===== src/rtl/estufa_pkg.sv =====
// estufa_pkg: shared FSM states, sensor indices and widths for the greenhouse grading sequencer
package estufa_pkg;
  typedef enum logic [2:0] {OCIOSO, SELECIONA, CAPTURA, CALCULA, PUBLICA} estado_t;
  localparam logic [1:0] SENS_TEMPERATURA = 2'd0;
  localparam logic [1:0] SENS_UMIDADE = 2'd1;
  localparam logic [1:0] SENS_LUMINOSIDADE = 2'd2;
  localparam logic [1:0] SENS_PH = 2'd3;
  localparam int NOTA_W = 4;
  localparam int SOMA_W = 6;
endpackage


===== src/rtl/sequenciador_avaliacao_if.sv =====
// sequenciador_avaliacao_if: control, shared-grader and published-grade signals of the sequencer
interface sequenciador_avaliacao_if;
  import estufa_pkg::*;
  logic enable;
  logic inicia;
  logic [NOTA_W-1:0] nota_in;
  logic [1:0] sel;
  logic avalia;
  logic [NOTA_W-1:0] nota_temperatura;
  logic [NOTA_W-1:0] nota_umidade;
  logic [NOTA_W-1:0] nota_luminosidade;
  logic [NOTA_W-1:0] nota_pH;
  logic [NOTA_W-1:0] media;
  logic pronto;
  logic ocupado;
  modport master (
    output enable, inicia, nota_in,
    input sel, avalia, nota_temperatura, nota_umidade, nota_luminosidade, nota_pH, media, pronto, ocupado
  );
  modport slave (
    input enable, inicia, nota_in,
    output sel, avalia, nota_temperatura, nota_umidade, nota_luminosidade, nota_pH, media, pronto, ocupado
  );
endinterface


===== src/rtl/acumulador_notas.sv =====
// acumulador_notas: four scratch grade slots, published copies and their floor average
module acumulador_notas
  import estufa_pkg::*;
(
  input  logic clock,
  input  logic reset,
  input  logic clr,
  input  logic we,
  input  logic pub,
  input  logic [1:0] idx,
  input  logic [NOTA_W-1:0] nota_in,
  output logic [3:0][NOTA_W-1:0] notas,
  output logic [NOTA_W-1:0] media
);
  logic [3:0][NOTA_W-1:0] slot_q, slot_d, notas_q, notas_d;
  logic [NOTA_W-1:0] media_q, media_d;
  logic [SOMA_W-1:0] soma;
  assign soma = SOMA_W'(slot_q[0]) + SOMA_W'(slot_q[1]) + SOMA_W'(slot_q[2]) + SOMA_W'(slot_q[3]);
  always_comb begin
    slot_d = clr ? '0 : slot_q;
    if (we && !clr) slot_d[idx] = nota_in;
    notas_d = pub ? slot_q : notas_q;
    media_d = pub ? NOTA_W'(soma >> 2) : media_q;
  end
  always_ff @(posedge clock) begin
    if (reset) begin
      slot_q <= '0;
      notas_q <= '0;
      media_q <= '0;
    end else begin
      slot_q <= slot_d;
      notas_q <= notas_d;
      media_q <= media_d;
    end
  end
  assign notas = notas_q;
  assign media = media_q;
endmodule


===== src/rtl/sequenciador_avaliacao.sv =====
// sequenciador_avaliacao: time-multiplexes one grader over four sensors and publishes grades plus average
module sequenciador_avaliacao
  import estufa_pkg::*;
#(
  parameter int LAT_NOTA = 1,
  parameter int PERIODO = 0
) (
  input logic clock,
  input logic reset,
  sequenciador_avaliacao_if.slave bus
);
  estado_t est_q, est_d;
  logic [1:0] sel_q, sel_d;
  logic [2:0] esp_q, esp_d;
  logic [15:0] per_q, per_d;
  logic disparo;
  logic [3:0][NOTA_W-1:0] notas;
  assign disparo = bus.inicia || (PERIODO > 0 && per_q == 16'(PERIODO - 1));
  always_comb begin
    est_d = est_q;
    sel_d = sel_q;
    esp_d = esp_q;
    per_d = per_q;
    if (!bus.enable) begin
      est_d = OCIOSO;
      sel_d = SENS_TEMPERATURA;
    end else begin
      case (est_q)
        OCIOSO: begin
          est_d = disparo ? SELECIONA : OCIOSO;
          sel_d = SENS_TEMPERATURA;
          esp_d = '0;
          per_d = disparo ? '0 : per_q + 16'd1;
        end
        SELECIONA: begin
          est_d = esp_q == 3'(LAT_NOTA - 1) ? CAPTURA : SELECIONA;
          esp_d = esp_q + 3'd1;
        end
        CAPTURA: begin
          est_d = sel_q == SENS_PH ? CALCULA : SELECIONA;
          sel_d = sel_q == SENS_PH ? sel_q : sel_q + 2'd1;
          esp_d = '0;
        end
        CALCULA: est_d = PUBLICA;
        default: begin
          est_d = OCIOSO;
          sel_d = SENS_TEMPERATURA;
        end
      endcase
    end
  end
  always_ff @(posedge clock) begin
    if (reset) begin
      est_q <= OCIOSO;
      sel_q <= '0;
      esp_q <= '0;
      per_q <= '0;
    end else begin
      est_q <= est_d;
      sel_q <= sel_d;
      esp_q <= esp_d;
      per_q <= per_d;
    end
  end
  assign bus.sel = sel_q;
  assign bus.avalia = est_q == SELECIONA || est_q == CAPTURA;
  assign bus.pronto = est_q == PUBLICA;
  assign bus.ocupado = est_q != OCIOSO;
  // dropping enable discards the partial run, so scratch clears and nothing publishes
  acumulador_notas u_acum (
    .clock(clock),
    .reset(reset),
    .clr(!bus.enable),
    .we(est_q == CAPTURA),
    .pub(est_q == CALCULA && bus.enable),
    .idx(sel_q),
    .nota_in(bus.nota_in),
    .notas(notas),
    .media(bus.media)
  );
  assign bus.nota_temperatura = notas[SENS_TEMPERATURA];
  assign bus.nota_umidade = notas[SENS_UMIDADE];
  assign bus.nota_luminosidade = notas[SENS_LUMINOSIDADE];
  assign bus.nota_pH = notas[SENS_PH];
endmodule


===== src/flat_wrapper.sv =====
// flat-port wrapper written by rule: the top's interface ports become plain ports
module sequenciador_avaliacao_flat import estufa_pkg::*;
#(
  parameter int LAT_NOTA = 1,
  parameter int PERIODO = 0
)
  (clock, reset, bus_enable, bus_inicia, bus_nota_in, bus_sel, bus_avalia, bus_nota_temperatura, bus_nota_umidade, bus_nota_luminosidade, bus_nota_pH, bus_media, bus_pronto, bus_ocupado);
  sequenciador_avaliacao_if bus_i ();
  input logic clock;
  input logic reset;
  input wire logic [$bits(bus_i.enable)-1:0] bus_enable;
  input wire logic [$bits(bus_i.inicia)-1:0] bus_inicia;
  input wire logic [$bits(bus_i.nota_in)-1:0] bus_nota_in;
  output wire logic [$bits(bus_i.sel)-1:0] bus_sel;
  output wire logic [$bits(bus_i.avalia)-1:0] bus_avalia;
  output wire logic [$bits(bus_i.nota_temperatura)-1:0] bus_nota_temperatura;
  output wire logic [$bits(bus_i.nota_umidade)-1:0] bus_nota_umidade;
  output wire logic [$bits(bus_i.nota_luminosidade)-1:0] bus_nota_luminosidade;
  output wire logic [$bits(bus_i.nota_pH)-1:0] bus_nota_pH;
  output wire logic [$bits(bus_i.media)-1:0] bus_media;
  output wire logic [$bits(bus_i.pronto)-1:0] bus_pronto;
  output wire logic [$bits(bus_i.ocupado)-1:0] bus_ocupado;
  assign bus_i.enable = bus_enable;
  assign bus_i.inicia = bus_inicia;
  assign bus_i.nota_in = bus_nota_in;
  assign bus_sel = bus_i.sel;
  assign bus_avalia = bus_i.avalia;
  assign bus_nota_temperatura = bus_i.nota_temperatura;
  assign bus_nota_umidade = bus_i.nota_umidade;
  assign bus_nota_luminosidade = bus_i.nota_luminosidade;
  assign bus_nota_pH = bus_i.nota_pH;
  assign bus_media = bus_i.media;
  assign bus_pronto = bus_i.pronto;
  assign bus_ocupado = bus_i.ocupado;
  sequenciador_avaliacao #(.LAT_NOTA(LAT_NOTA), .PERIODO(PERIODO)) u_core (.clock(clock), .reset(reset), .bus(bus_i));
endmodule

===== config.mk =====
export PLATFORM = asap7
export DESIGN_NAME = sequenciador_avaliacao_flat
export DESIGN_NICKNAME = d
export VERILOG_FILES = /design/src/rtl/estufa_pkg.sv /design/src/rtl/sequenciador_avaliacao_if.sv /design/src/rtl/acumulador_notas.sv /design/src/rtl/sequenciador_avaliacao.sv /design/src/flat_wrapper.sv
export SDC_FILE = /design/constraint.sdc
export NUM_CORES = 1
export LEC_CHECK = 0
export BUFFER_PORTS_ARGS = -buffer_cell BUFx4_ASAP7_75t_R
export CORE_ASPECT_RATIO = 1.2
export CORE_UTILIZATION = 58
export CORNER = WC
export DETAILED_ROUTE_END_ITERATION = 16
export PLACE_DENSITY_LB_ADDON = 0.2
export SYNTH_ARGS = -nofsm -noshare
export SYNTH_HDL_FRONTEND = slang
export SYNTH_SLANG_ARGS = --single-unit

===== constraint.sdc =====
# times in ps, capacitances in fF
create_clock -name clock -period 795 [get_ports clock]
set_clock_uncertainty 20 [all_clocks]
set_input_delay 39.75 -clock clock [delete_from_list [all_inputs] [get_ports clock]]
set_output_delay 39.75 -clock clock [all_outputs]
set_load 0.5 [all_outputs]

==> results of run 1 <==
-- power groups by stage --
stage	combinational (mW)	clock, mW	sequential, mW
finish	0.00575	0.0314	0.0520
global route	0.00603	0.0329	0.0521
CTS	0.00578	0.0316	0.0520
detailed placement	0.00525	0	0.0543
global placement	0.00524	0	0.0543
floorplan	0.00409	0	0.0540
-- layer usage --
layer  global-route usage, %  vias up  part of all wire, %
M4                     2.856       21                  6.3
M6                         0        0                    0
M1                         -      847                    -
M7                         0        -                    0
M2                     14.95     1120                   38
M5                     2.488        0                  3.1
M3                     14.77       76                   52
-- timing repair --
action / CTS / global route
hold endpoints to repair: 16 / 0
endpoints found under the setup margin: 0 / 0
hold buffers: 9 / 0
setup buffers: 0 / 0
resized for setup: 0 / 0
-- worst paths after layout --
check                           cells past startpoint                      end
worst max register to register                     12   u_core.u_acum.media[2]
worst min-delay path                                4  u_core.u_acum.slot_q[1]
worst min register to register                      2  u_core.u_acum.slot_q[7]
worst max-delay path                               12   u_core.u_acum.media[2]
-- per-stage QoR --
step	area, sq um	power (mW)
after global placement	35.82	0.05952
after detailed placement	35.82	0.05953
after global routing	37.37	0.09106
final	37.37	0.08915
after CTS	37.37	0.08945
after floorplan	33.99	0.05808
-- cell type report --
type / count / share of cell area [%]
clock buffer: 8 / 2.380
inverter: 43 / 5.033
multi-input combinational: 141 / 43.07
sequential: 44 / 34.33
tap: 60 / 4.682
timing repair buffer: 41 / 10.50
-- layout by cell type (no fill, tap or decap), types with 3 or more instances in the layout --
| master | n |
|---|---|
| DFFHQNx1 | 44 |
| INVx1 | 43 |
| BUFx4 | 32 |
| NAND2x1 | 27 |
| OA211x2 | 25 |
| AOI21x1 | 14 |
| BUFx2 | 14 |
| OR3x1 | 12 |
| AO21x1 | 9 |
| FAx1 | 7 |
| NOR2x1 | 6 |
| AND3x1 | 6 |
| OA21x2 | 6 |
| MAJx2 | 5 |
| XNOR2x2 | 4 |
| OR2x2 | 3 |
| XOR2x2 | 3 |
| AND5x2 | 3 |
-- logic make-up after synthesis --
logic type / after synthesis / share of synthesized area [%]
adders and majority gates: 12 / 6.135
AOI/OAI and AO/OA: 55 / 17.85
and+or+nand+nor: 67 / 20.08
DFF: 44 / 37.75
xor gates and xnor gates: 7 / 3.303
buffers and inverters: 81 / 14.89
-- tightest hold or removal path, cell delays in order --
cell	delay (ps)
BUFx2	23
BUFx4	42
NAND2x1	21
AOI21x1	15
-- registers in the layout, summed over array words and instances (netlist names) --
name and count:
u_core.u_acum.notas 16, u_core.u_acum.slot_q 16, u_core.u_acum.media 4, u_core.esp_q 3, u_core.est_q 3, u_core.bus.sel 2
==> impl_results.md, run 1 <==
* Status: finished clean
* Post-synthesis cell type count at 28
* Post-synthesis sequential area ratio at 37.75%
* Synth Net Count at about 280
* Total vias in the final route at around 2,100
* Mean Syn Cell Area at about 0.13 sq um
* First-pass GRT wire length at 868 um
* Number of I/O pins at 33
* Final WS setup at between 60 and 70 ps
* Post-DR vias/cell at between 6 and 7
* M4 routed WL at about 32 um
* DP Cell Count at 320
* Residual DRC at 0
* Detailed Route Iter0 Violations at 57
* Final setup violation count at 0
* Commonest cells in the netlist: 44 x DFFHQNx1, 43 x INVx1, 30 x BUFx2
* Footprint of the multi-input gates at ~16 sq um
* Die area at between 90 and 100 sq um
* PwrDens at about 2400 nW/um^2
* Setup TNS at 0 ps
* Clk root buf: BUFx2
* Clock-pin slew on the worst setup and hold paths at ~64 ps
* Asr flop ratio synth at 0%
* Largest net degree at the start of global routing at 25
* Worst Setup SP: u_core.u_acum.slot_q[4]
* Hold_ws at between 7 and 8 ps
* Critical path endpoint category: flip-flop
* Filler cell count at roughly 300
* RSZ-0062 raised after global routing: no
* WS Path Type: flip-flop to flip-flop
* Dpl hpwl at between 300 and 400 um
* Gr ovfl total at 0
* Worst hold path type: input port to flip-flop
* M2 wire length at roughly 200 um
* Total CTS buffers at 5
* Critical path's top delay family: adder cells
* Area growth syn-to-layout at 9.953%
* CP Cell Sequence: OR2x2 -> MAJx2 -> MAJx2 -> INVx1 -> FAx1 -> INVx1 -> FAx1 -> INVx1 -> FAx1 -> XOR2x2 -> XNOR2x2 -> OA21x2
* Drt pass-1 iters at 3
* Pleak at around 540 nW
* Count of state elements after synthesis at 44
* Cell taking the most area after synthesis: DFFHQNx1
* Sw Ratio at 21.96%
* Most area-consuming cells after synthesis: DFFHQNx1 38%, OA211x2 8.6%, NAND2x1 6.9%
* Row cnt at 30
* H-tree levels at 2
* Dpl ws at slightly above 80 ps
* RR Startpoint: u_core.u_acum.slot_q[4]
* Core Footprint at around 56 sq um
* Worst rel slew slack at between 30% and 40%
* Max Freq at 1373 MHz
* Max-cap check violation count at 0
* Final WL at between 500 and 600 um
* Clock latency at the later pin of the worst-skew pair at 84 ps
* M3 WL post-DR at roughly 260 um
* Final period utilization at between 90% and 100%
* Worst EP arrival at between 700 and 800 ps
* Slowest cell delay on critical path at ~110 ps
* Most common cell in the netlist: DFFHQNx1
* Maximum VDD drop at roughly 0.00052 V
* Slowest CP cell: DFFHQNx1
* Synthesized netlist cell count at around 270
* Hold Path Origin: bus_nota_in[1]
* Internal power at between 60 and 70 uW
* Max-slew violation count at 0
* Worst Tran Pin Value at roughly 200 ps
* Share of power burned in registers at between 50% and 60%
* Post-Syn Area at 33.99 sq um
* P_sw at around 20 uW
* Clk sinks at 44
* CP Launch Type: flip-flop
* Number of nets with antenna violations after routing at 0
* Initial Util at around 60%
* Final Util at 66.74%
* Synth top area share at between 30% and 40%
* Routed wire length per instance at 1.510 um
* Vias in the first global route at approximately 1,900
* Minimum clock period after layout at between 700 and 800 ps
* Combinational Power Share at between 6 and 7%
* Area occupied by registers at ~13 sq um
* Layout cell share with drive strength beyond 1 at about 38%
* RD Place Congestion at 0.5015
* Port-buffer cells at 32
* Clock Tree Buf Depth at 2
* # nets final at just under 300
* Clk pwr share at about a third
* GRT Total Usage at about 7%
* Diodes inserted at 0
* Reg2Reg Setup Slack at 67 ps
* Ys flop type: DFFHQNx1
* WP data required at 857 ps
* CP Max Fanout at 4
* Yosys warns at 1
* CTS tree: built
* CP Buf/Inv Count at 3
* Final cell count without fillers at between 300 and 400
* Final hold violations at 0
* Die height at roughly 10 um
* DIE WIDTH at 8.987 um
No activity file was read; power rests on OpenSTA's default activity.
==> run 2: changes to the inputs <==
--- a/config.mk
+++ b/config.mk
@@ -7,8 +7,9 @@
 export LEC_CHECK = 0
 export BUFFER_PORTS_ARGS = -buffer_cell BUFx4_ASAP7_75t_R
 export CORE_ASPECT_RATIO = 1.2
-export CORE_UTILIZATION = 58
+export CORE_UTILIZATION = 55
 export CORNER = WC
+export CTS_BUF_LIST = BUFx8_ASAP7_75t_R
 export DETAILED_ROUTE_END_ITERATION = 16
 export PLACE_DENSITY_LB_ADDON = 0.2
 export SYNTH_ARGS = -nofsm -noshare
==> run 2 against run 1 <==
First-iteration DRC count decreased by 7.0%. Maximum frequency increased by 1.6%. Sequential power up 1%. Combinational power is 8.7% lower. Routed wire length is 0.59% higher. Count of clock-buffer cells in the layout is 3 lower. Register-to-register slack better by 11 ps. Critical endpoint unchanged. Critical path type unchanged. Final area decreased by 1.4%. Core utilization down 5.0 points. Critical path depth unchanged. Non-clock buffer count shrank 9. Largest cell class unchanged. Global-route usage is 0.36 points lower.
==> impl_results.md, run 2 (synthesized netlist as in run 1, its figures left out) <==
* Cell Area, Placed at 35.88 sq um (+0.16%)
* Clock Tree Buf Depth at 2 (unchanged)
* Sw Ratio at 21.11% (-0.84 points)
* Dpl ws at 77.15 ps (-3.671 ps)
* Critical path endpoint category: flip-flop
* Area growth syn-to-layout at 8.451%
* Max Freq at 1395 MHz (+1.6%)
* Row cnt at 31 (+3.3%)
* Clock latency at the later pin of the worst-skew pair at 68 ps (-16 ps)
* Minimum clock period after layout at 717.0 ps (-11.47 ps)
* Final setup violation count at 0 (unchanged)
* Final WS setup at 78.02 ps (+11.47 ps)
* Total CTS buffers at 5 (unchanged)
* Worst hold path type: input port to flip-flop
* RD Place Congestion at 0.5178 (+3.3%)
* Reg2Reg Setup Slack at 78 ps (+11 ps)
* Combinational Power Share at 5.8% (-0.7 points)
* # nets final at 282 (-3.1%)
* Total vias in the final route at 2,037 (-1.3%)
* Max-cap check violation count at 0 (unchanged)
* PwrDens at 2468 nW/um^2 (+3.4%)
* H-tree levels at 2 (unchanged)
* Detailed Route Iter0 Violations at 53 (-7.0%)
* Worst rel slew slack at 36.05% (-1.6 points)
* Clk root buf: BUFx8
* DIE WIDTH at 9.175 um (+2.1%)
* WP data required at 837 ps (-19 ps)
* Hold-fix buffer count after cts at 0 (-9)
* Die area at 97.35 sq um (+4.3%)
* Final WL at 512 um (+0.59%)
* GRT Total Usage at 6.858% (-0.36 points)
* Clock-pin slew on the worst setup and hold paths at 24 ps (-40 ps)
* Footprint of the multi-input gates at 16.10 sq um (unchanged)
* Final instance area at 36.86 sq um (-1.4%)
* Core Footprint at 59.66 sq um (+6.6%)
* Gr ovfl total at 0 (unchanged)
* Number of nets with antenna violations after routing at 0 (unchanged)
* Pleak at 529.6 nW (-1.4%)
* CTS tree: built
* Routed wire length per instance at 1.556 um (+3.0%)
* RSZ-0062 raised after global routing: no
* WS Path Type: flip-flop to flip-flop
* Max-slew violation count at 0 (unchanged)
* Internal power at 71.22 uW (+3.2%)
* Layout cell share with drive strength beyond 1 at 35.21% (-2.7 points)
* Filler cell count at 343 (+13%)
* Diodes inserted at 0 (unchanged)
* Pwr Total at 90.95 uW (+2.0%)
* Setup TNS at 0 ps (unchanged)
* Residual DRC at 0 (unchanged)
* CP Launch Type: flip-flop
* Hold_ws at 1.223 ps (-6.079 ps)
* Post-DR vias/cell at 6.191 (+1.1%)
* Area occupied by registers at 12.83 sq um (unchanged)
* Maximum VDD drop at 0.0009864 V (+91%)
* Number of I/O pins at 33 (unchanged)
* P_sw at 19.20 uW (-1.9%)
* Final period utilization at 90.19% (-1.4 points)
* Clk sinks at 44 (unchanged)
* Clk pwr share at 36.5% (+1.3 points)
* Largest net degree at the start of global routing at 25 (unchanged)
* Vias in the first global route at 1,978 (+2.1%)
* Worst EP arrival at 759 ps (-31 ps)
* Final hold violations at 0 (unchanged)
* Worst Tran Pin Value at 204.6 ps (+5.037 ps)
* Initial Util at 56.97% (-3.7 points)
* Most frequent cells in the layout: 44 x INVx1, 44 x DFFHQNx1, 32 x BUFx4
* Drt pass-1 iters at 3 (unchanged)
* Port-buffer cells at 32 (unchanged)
* Setup repair bufs after CTS at 0 (unchanged)
* First-pass GRT wire length at 863 um (-0.58%)
* Die height at 10.61 um (+2.2%)
* Share of power burned in registers at 57.7% (-0.7 points)
* Status: finished clean
* CP Max Fanout at 4 (unchanged)
* Post-CTS sizing at 0 (unchanged)
* Dpl hpwl at 396.6 um (+1.4%)
[run 2: area by class of cell]
| type | instances | area share, % |
|---|---|---|
| repair buffers | 32 | 8.861 |
| flip-flops and latches | 44 | 34.81 |
| clock inverters | 2 | 0.2769 |
| well taps | 62 | 4.905 |
| clock buffers | 5 | 2.373 |
| inverters | 43 | 5.103 |
| multi-input cells | 141 | 43.67 |
[run 2: per-layer routing]
metal | up-vias | part of all wire (%) | global-route usage [%] | routed length (um)
M7 | - | 0 | 0 | 0
M6 | 0 | 0 | 0 | 0
M5 | 0 | 3.5 | 2.214 | 18
M4 | 20 | 5.3 | 2.391 | 27
M3 | 76 | 52 | 14.74 | 264
M2 | 1113 | 39 | 13.86 | 202
M1 | 828 | - | - | -
[run 2: worst max-delay path, stage by stage (launching register included)]
cell,delay (ps)
DFFHQNx1,99
OR2x2,51
MAJx2,45
MAJx2,42
INVx1,19
FAx1,72
INVx1,27
FAx1,103
INVx1,44
FAx1,41
XOR2x2,61
XNOR2x2,52
OA21x2,36
[run 2: stage by stage]
step,utilization (%),std cells
4_1_cts,61.78,329
6_report,61.78,329
2_1_floorplan,-,266
3_5_place_dp,60.14,322
3_3_place_gp,60.14,322
5_1_grt,61.78,329
[run 2: worst paths after layout]
kind                                               start  cells after the start                  endpoint
worst max-delay path             u_core.u_acum.slot_q[4]                     12    u_core.u_acum.media[2]
worst max register to register   u_core.u_acum.slot_q[4]                     12    u_core.u_acum.media[2]
worst min register to register  u_core.u_acum.slot_q[11]                      2  u_core.u_acum.slot_q[11]
worst min-delay path                               reset                      2  u_core.u_acum.slot_q[11]
[run 2: power by group through the flow]
stage | clock network, mW | registers [mW] | logic [mW]
2_1_floorplan | 0 | 0.0540 | 0.00409
3_3_place_gp | 0 | 0.0543 | 0.00523
3_5_place_dp | 0 | 0.0543 | 0.00525
4_1_cts | 0.0334 | 0.0525 | 0.00526
5_1_grt | 0.0352 | 0.0525 | 0.00549
6_report | 0.0332 | 0.0525 | 0.00525
==> run 3: changes to the inputs <==
--- a/config.mk
+++ b/config.mk
@@ -7,6 +7,7 @@
 export LEC_CHECK = 0
 export BUFFER_PORTS_ARGS = -buffer_cell BUFx4_ASAP7_75t_R
 export CORE_ASPECT_RATIO = 1.2
+export CORE_MARGIN = 1.5
 export CORE_UTILIZATION = 55
 export CORNER = WC
 export CTS_BUF_LIST = BUFx8_ASAP7_75t_R
==> run 3 against run 2 <==
Final area is 0.40% higher. Clock power is 5% higher. Combinational power grew 0.8%. Routed wire length is 3.7% higher. Count of clock-buffer cells in the layout unchanged. Maximum frequency shrank 0.20%. Critical path type unchanged. Critical endpoint unchanged.
==> impl_results.md, run 3 (synthesized netlist as in run 1, its figures left out) <==
* Die area at 118.1 sq um (+21%)
* Die height at 11.61 um (+9.4%)
* Max Freq at 1392 MHz (-0.20%)
* Total CTS buffers at 5 (unchanged)
* Row cnt at 31 (unchanged)
* Number of nets with antenna violations after routing at 0 (unchanged)
* Filler cell count at 322 (-6.1%)
* Post-CTS sizing at 0 (unchanged)
* Clock latency at the later pin of the worst-skew pair at 68 ps (about the same)
* Drt pass-1 iters at 2 (-1)
* Final hold violations at 0 (unchanged)
* Worst EP arrival at 762 ps (+3 ps)
* Final WL at 531 um (+3.7%)
* Critical path capture point: u_core.u_acum.media[2]
* Diodes inserted at 0 (unchanged)
* R2r worst-path depth at 12 (unchanged)
* FF-to-FF End: u_core.u_acum.media[2]
* Clk sinks at 44 (unchanged)
* Gr ovfl total at 0 (unchanged)
* Pleak at 531.6 nW (+0.38%)
* Core Footprint at 59.66 sq um (unchanged)
* Slowest CP cell: DFFHQNx1
* Vias in the first global route at 1,865 (-5.7%)
* Dpl hpwl at 413.6 um (+4.3%)
* Reg2Reg Setup Slack at 77 ps (about the same)
* Slowest cell delay on critical path at 101 ps (-2 ps)
* RSZ-0062 raised after global routing: no
* DIE WIDTH at 10.18 um (+11%)
* CP Cell Sequence: OR2x2 -> MAJx2 -> MAJx2 -> INVx1 -> FAx1 -> INVx1 -> FAx1 -> INVx1 -> FAx1 -> XOR2x2 -> XNOR2x2 -> OA21x2
* Most frequent cells in the layout: 44 x INVx1, 44 x DFFHQNx1, 32 x BUFx4
* CP Max Fanout at 4 (unchanged)
* Post-DR vias/cell at 6.091 (-1.6%)
* Final period utilization at 90.36% (+0.18 points)
* Port-buffer cells at 32 (unchanged)
* Initial Util at 56.97% (unchanged)
* WP data required at 839 ps (about the same)
* Max-slew violation count at 0 (unchanged)
* Minimum clock period after layout at 718.4 ps (+1.405 ps)
* Layout cell share with drive strength beyond 1 at 35.69% (+0.48 points)
* Clk root buf: BUFx8
* Routed wire length per instance at 1.604 um (+3.1%)
* RD Place Congestion at 0.5228 (+0.97%)
* Clock-pin slew on the worst setup and hold paths at 25 ps (about the same)
* Final setup violation count at 0 (unchanged)
* Worst path depth at 12 (unchanged)
* CP Launch Type: flip-flop
* First-pass GRT wire length at 878 um (+1.7%)
* Setup TNS at 0 ps (unchanged)
* Max-cap check violation count at 0 (unchanged)
* PwrDens at 2499 nW/um^2 (+1.3%)
* CTS tree: built
* Residual DRC at 0 (unchanged)
* Total vias in the final route at 2,016 (-1.0%)
* Maximum VDD drop at 0.001014 V (+2.8%)
* Worst rel slew slack at 35.61% (-0.44 points)
* Status: finished clean
* H-tree levels at 2 (unchanged)
* Detailed Route Iter0 Violations at 32 (-40%)
* Critical path endpoint category: flip-flop
* Worst Tran Pin Value at 206.0 ps (+1.415 ps)
* Area growth syn-to-layout at 8.880%
* CP Buf/Inv Count at 3 (unchanged)
* Worst Setup SP: u_core.u_acum.slot_q[0]
* RR Startpoint: u_core.u_acum.slot_q[0]
* Pwr Total at 92.46 uW (+1.7%)
* GRT Total Usage at 5.782% (-1.1 points)
* Worst hold path type: input port to flip-flop
* # nets final at 283 (+0.35%)
* Largest net degree at the start of global routing at 25 (unchanged)
* WS Path Type: flip-flop to flip-flop
* Clock Tree Buf Depth at 2 (unchanged)
* Critical path's top delay family: adder cells
* Number of I/O pins at 33 (unchanged)
* Hold_ws at 5.702 ps (+4.478 ps)
==> run 3: power breakdown <==
| group | switching [mW] | internal [mW] | total [mW] |
|---|---|---|---|
| sequential | 0.000429 | 0.0519 | 0.0525 |
| combinational | 0.00279 | 0.00210 | 0.00529 |
| clock | 0.0171 | 0.0176 | 0.0347 |
| total | 0.0203 | 0.0716 | 0.0925 |
==> run 3: cell type report <==
class | instances | area (sq um) | area share (%)
Multi-Input combinational cell | 141 | 16.10 | 43.50
Timing Repair Buffer | 33 | 3.339 | 9.023
Inverter | 43 | 1.881 | 5.083
Tap cell | 62 | 1.808 | 4.886
Sequential cell | 44 | 12.83 | 34.67
Clock buffer | 5 | 0.8748 | 2.364
Clock inverter | 3 | 0.1750 | 0.4728
==> run 3: how the worst min path moves through the flow <==
stage                    from  depth (start not counted)                        to
5_1_grt        bus_nota_in[0]                          3   u_core.u_acum.slot_q[8]
3_5_place_dp            reset                          2   u_core.u_acum.slot_q[3]
6_report       bus_nota_in[1]                          3   u_core.u_acum.slot_q[1]
2_1_floorplan  bus_nota_in[0]                          2   u_core.u_acum.slot_q[8]
3_3_place_gp            reset                          2   u_core.u_acum.slot_q[3]
4_1_cts        bus_nota_in[3]                          3  u_core.u_acum.slot_q[11]
==> run 3: worst reg2reg max path: stages, from the launching register on <==
cell and delay, ps:
DFFHQNx1 101, OR2x2 54, MAJx2 45, MAJx2 42
INVx1 19, FAx1 72, INVx1 27, FAx1 100
INVx1 44, FAx1 42, XOR2x2 61, XNOR2x2 52
OA21x2 36
==> run 3: timing repair <==
action / in CTS / in global routing
setup buffers: 0 / 0
endpoints found under the hold margin: 11 / 0
hold buffers: 1 / 0
==> run 3: metal layers <==
metal  routed length, um  GRT usage [%]  up-vias
M7                     0              0        -
M6                     0              0        0
M5                    17          2.167        0
M4                    34          2.098       21
M3                   267          11.84       69
M2                   211          12.03     1094
M1                     -              -      832
==> run 3: metrics by stage <==
| stage | setup slack (ps) | cell area (sq um) | cells | util [%] |
|---|---|---|---|---|
| 4_1_cts | 79.08 | 37.00 | 331 | 62.02 |
| 5_1_grt | 58.69 | 37.00 | 331 | 62.02 |
| 3_3_place_gp | 98.58 | 35.88 | 322 | 60.14 |
| 6_report | 76.61 | 37.00 | 331 | 62.02 |
| 2_1_floorplan | 92.14 | 33.99 | 266 | - |
| 3_5_place_dp | 83.03 | 35.88 | 322 | 60.14 |
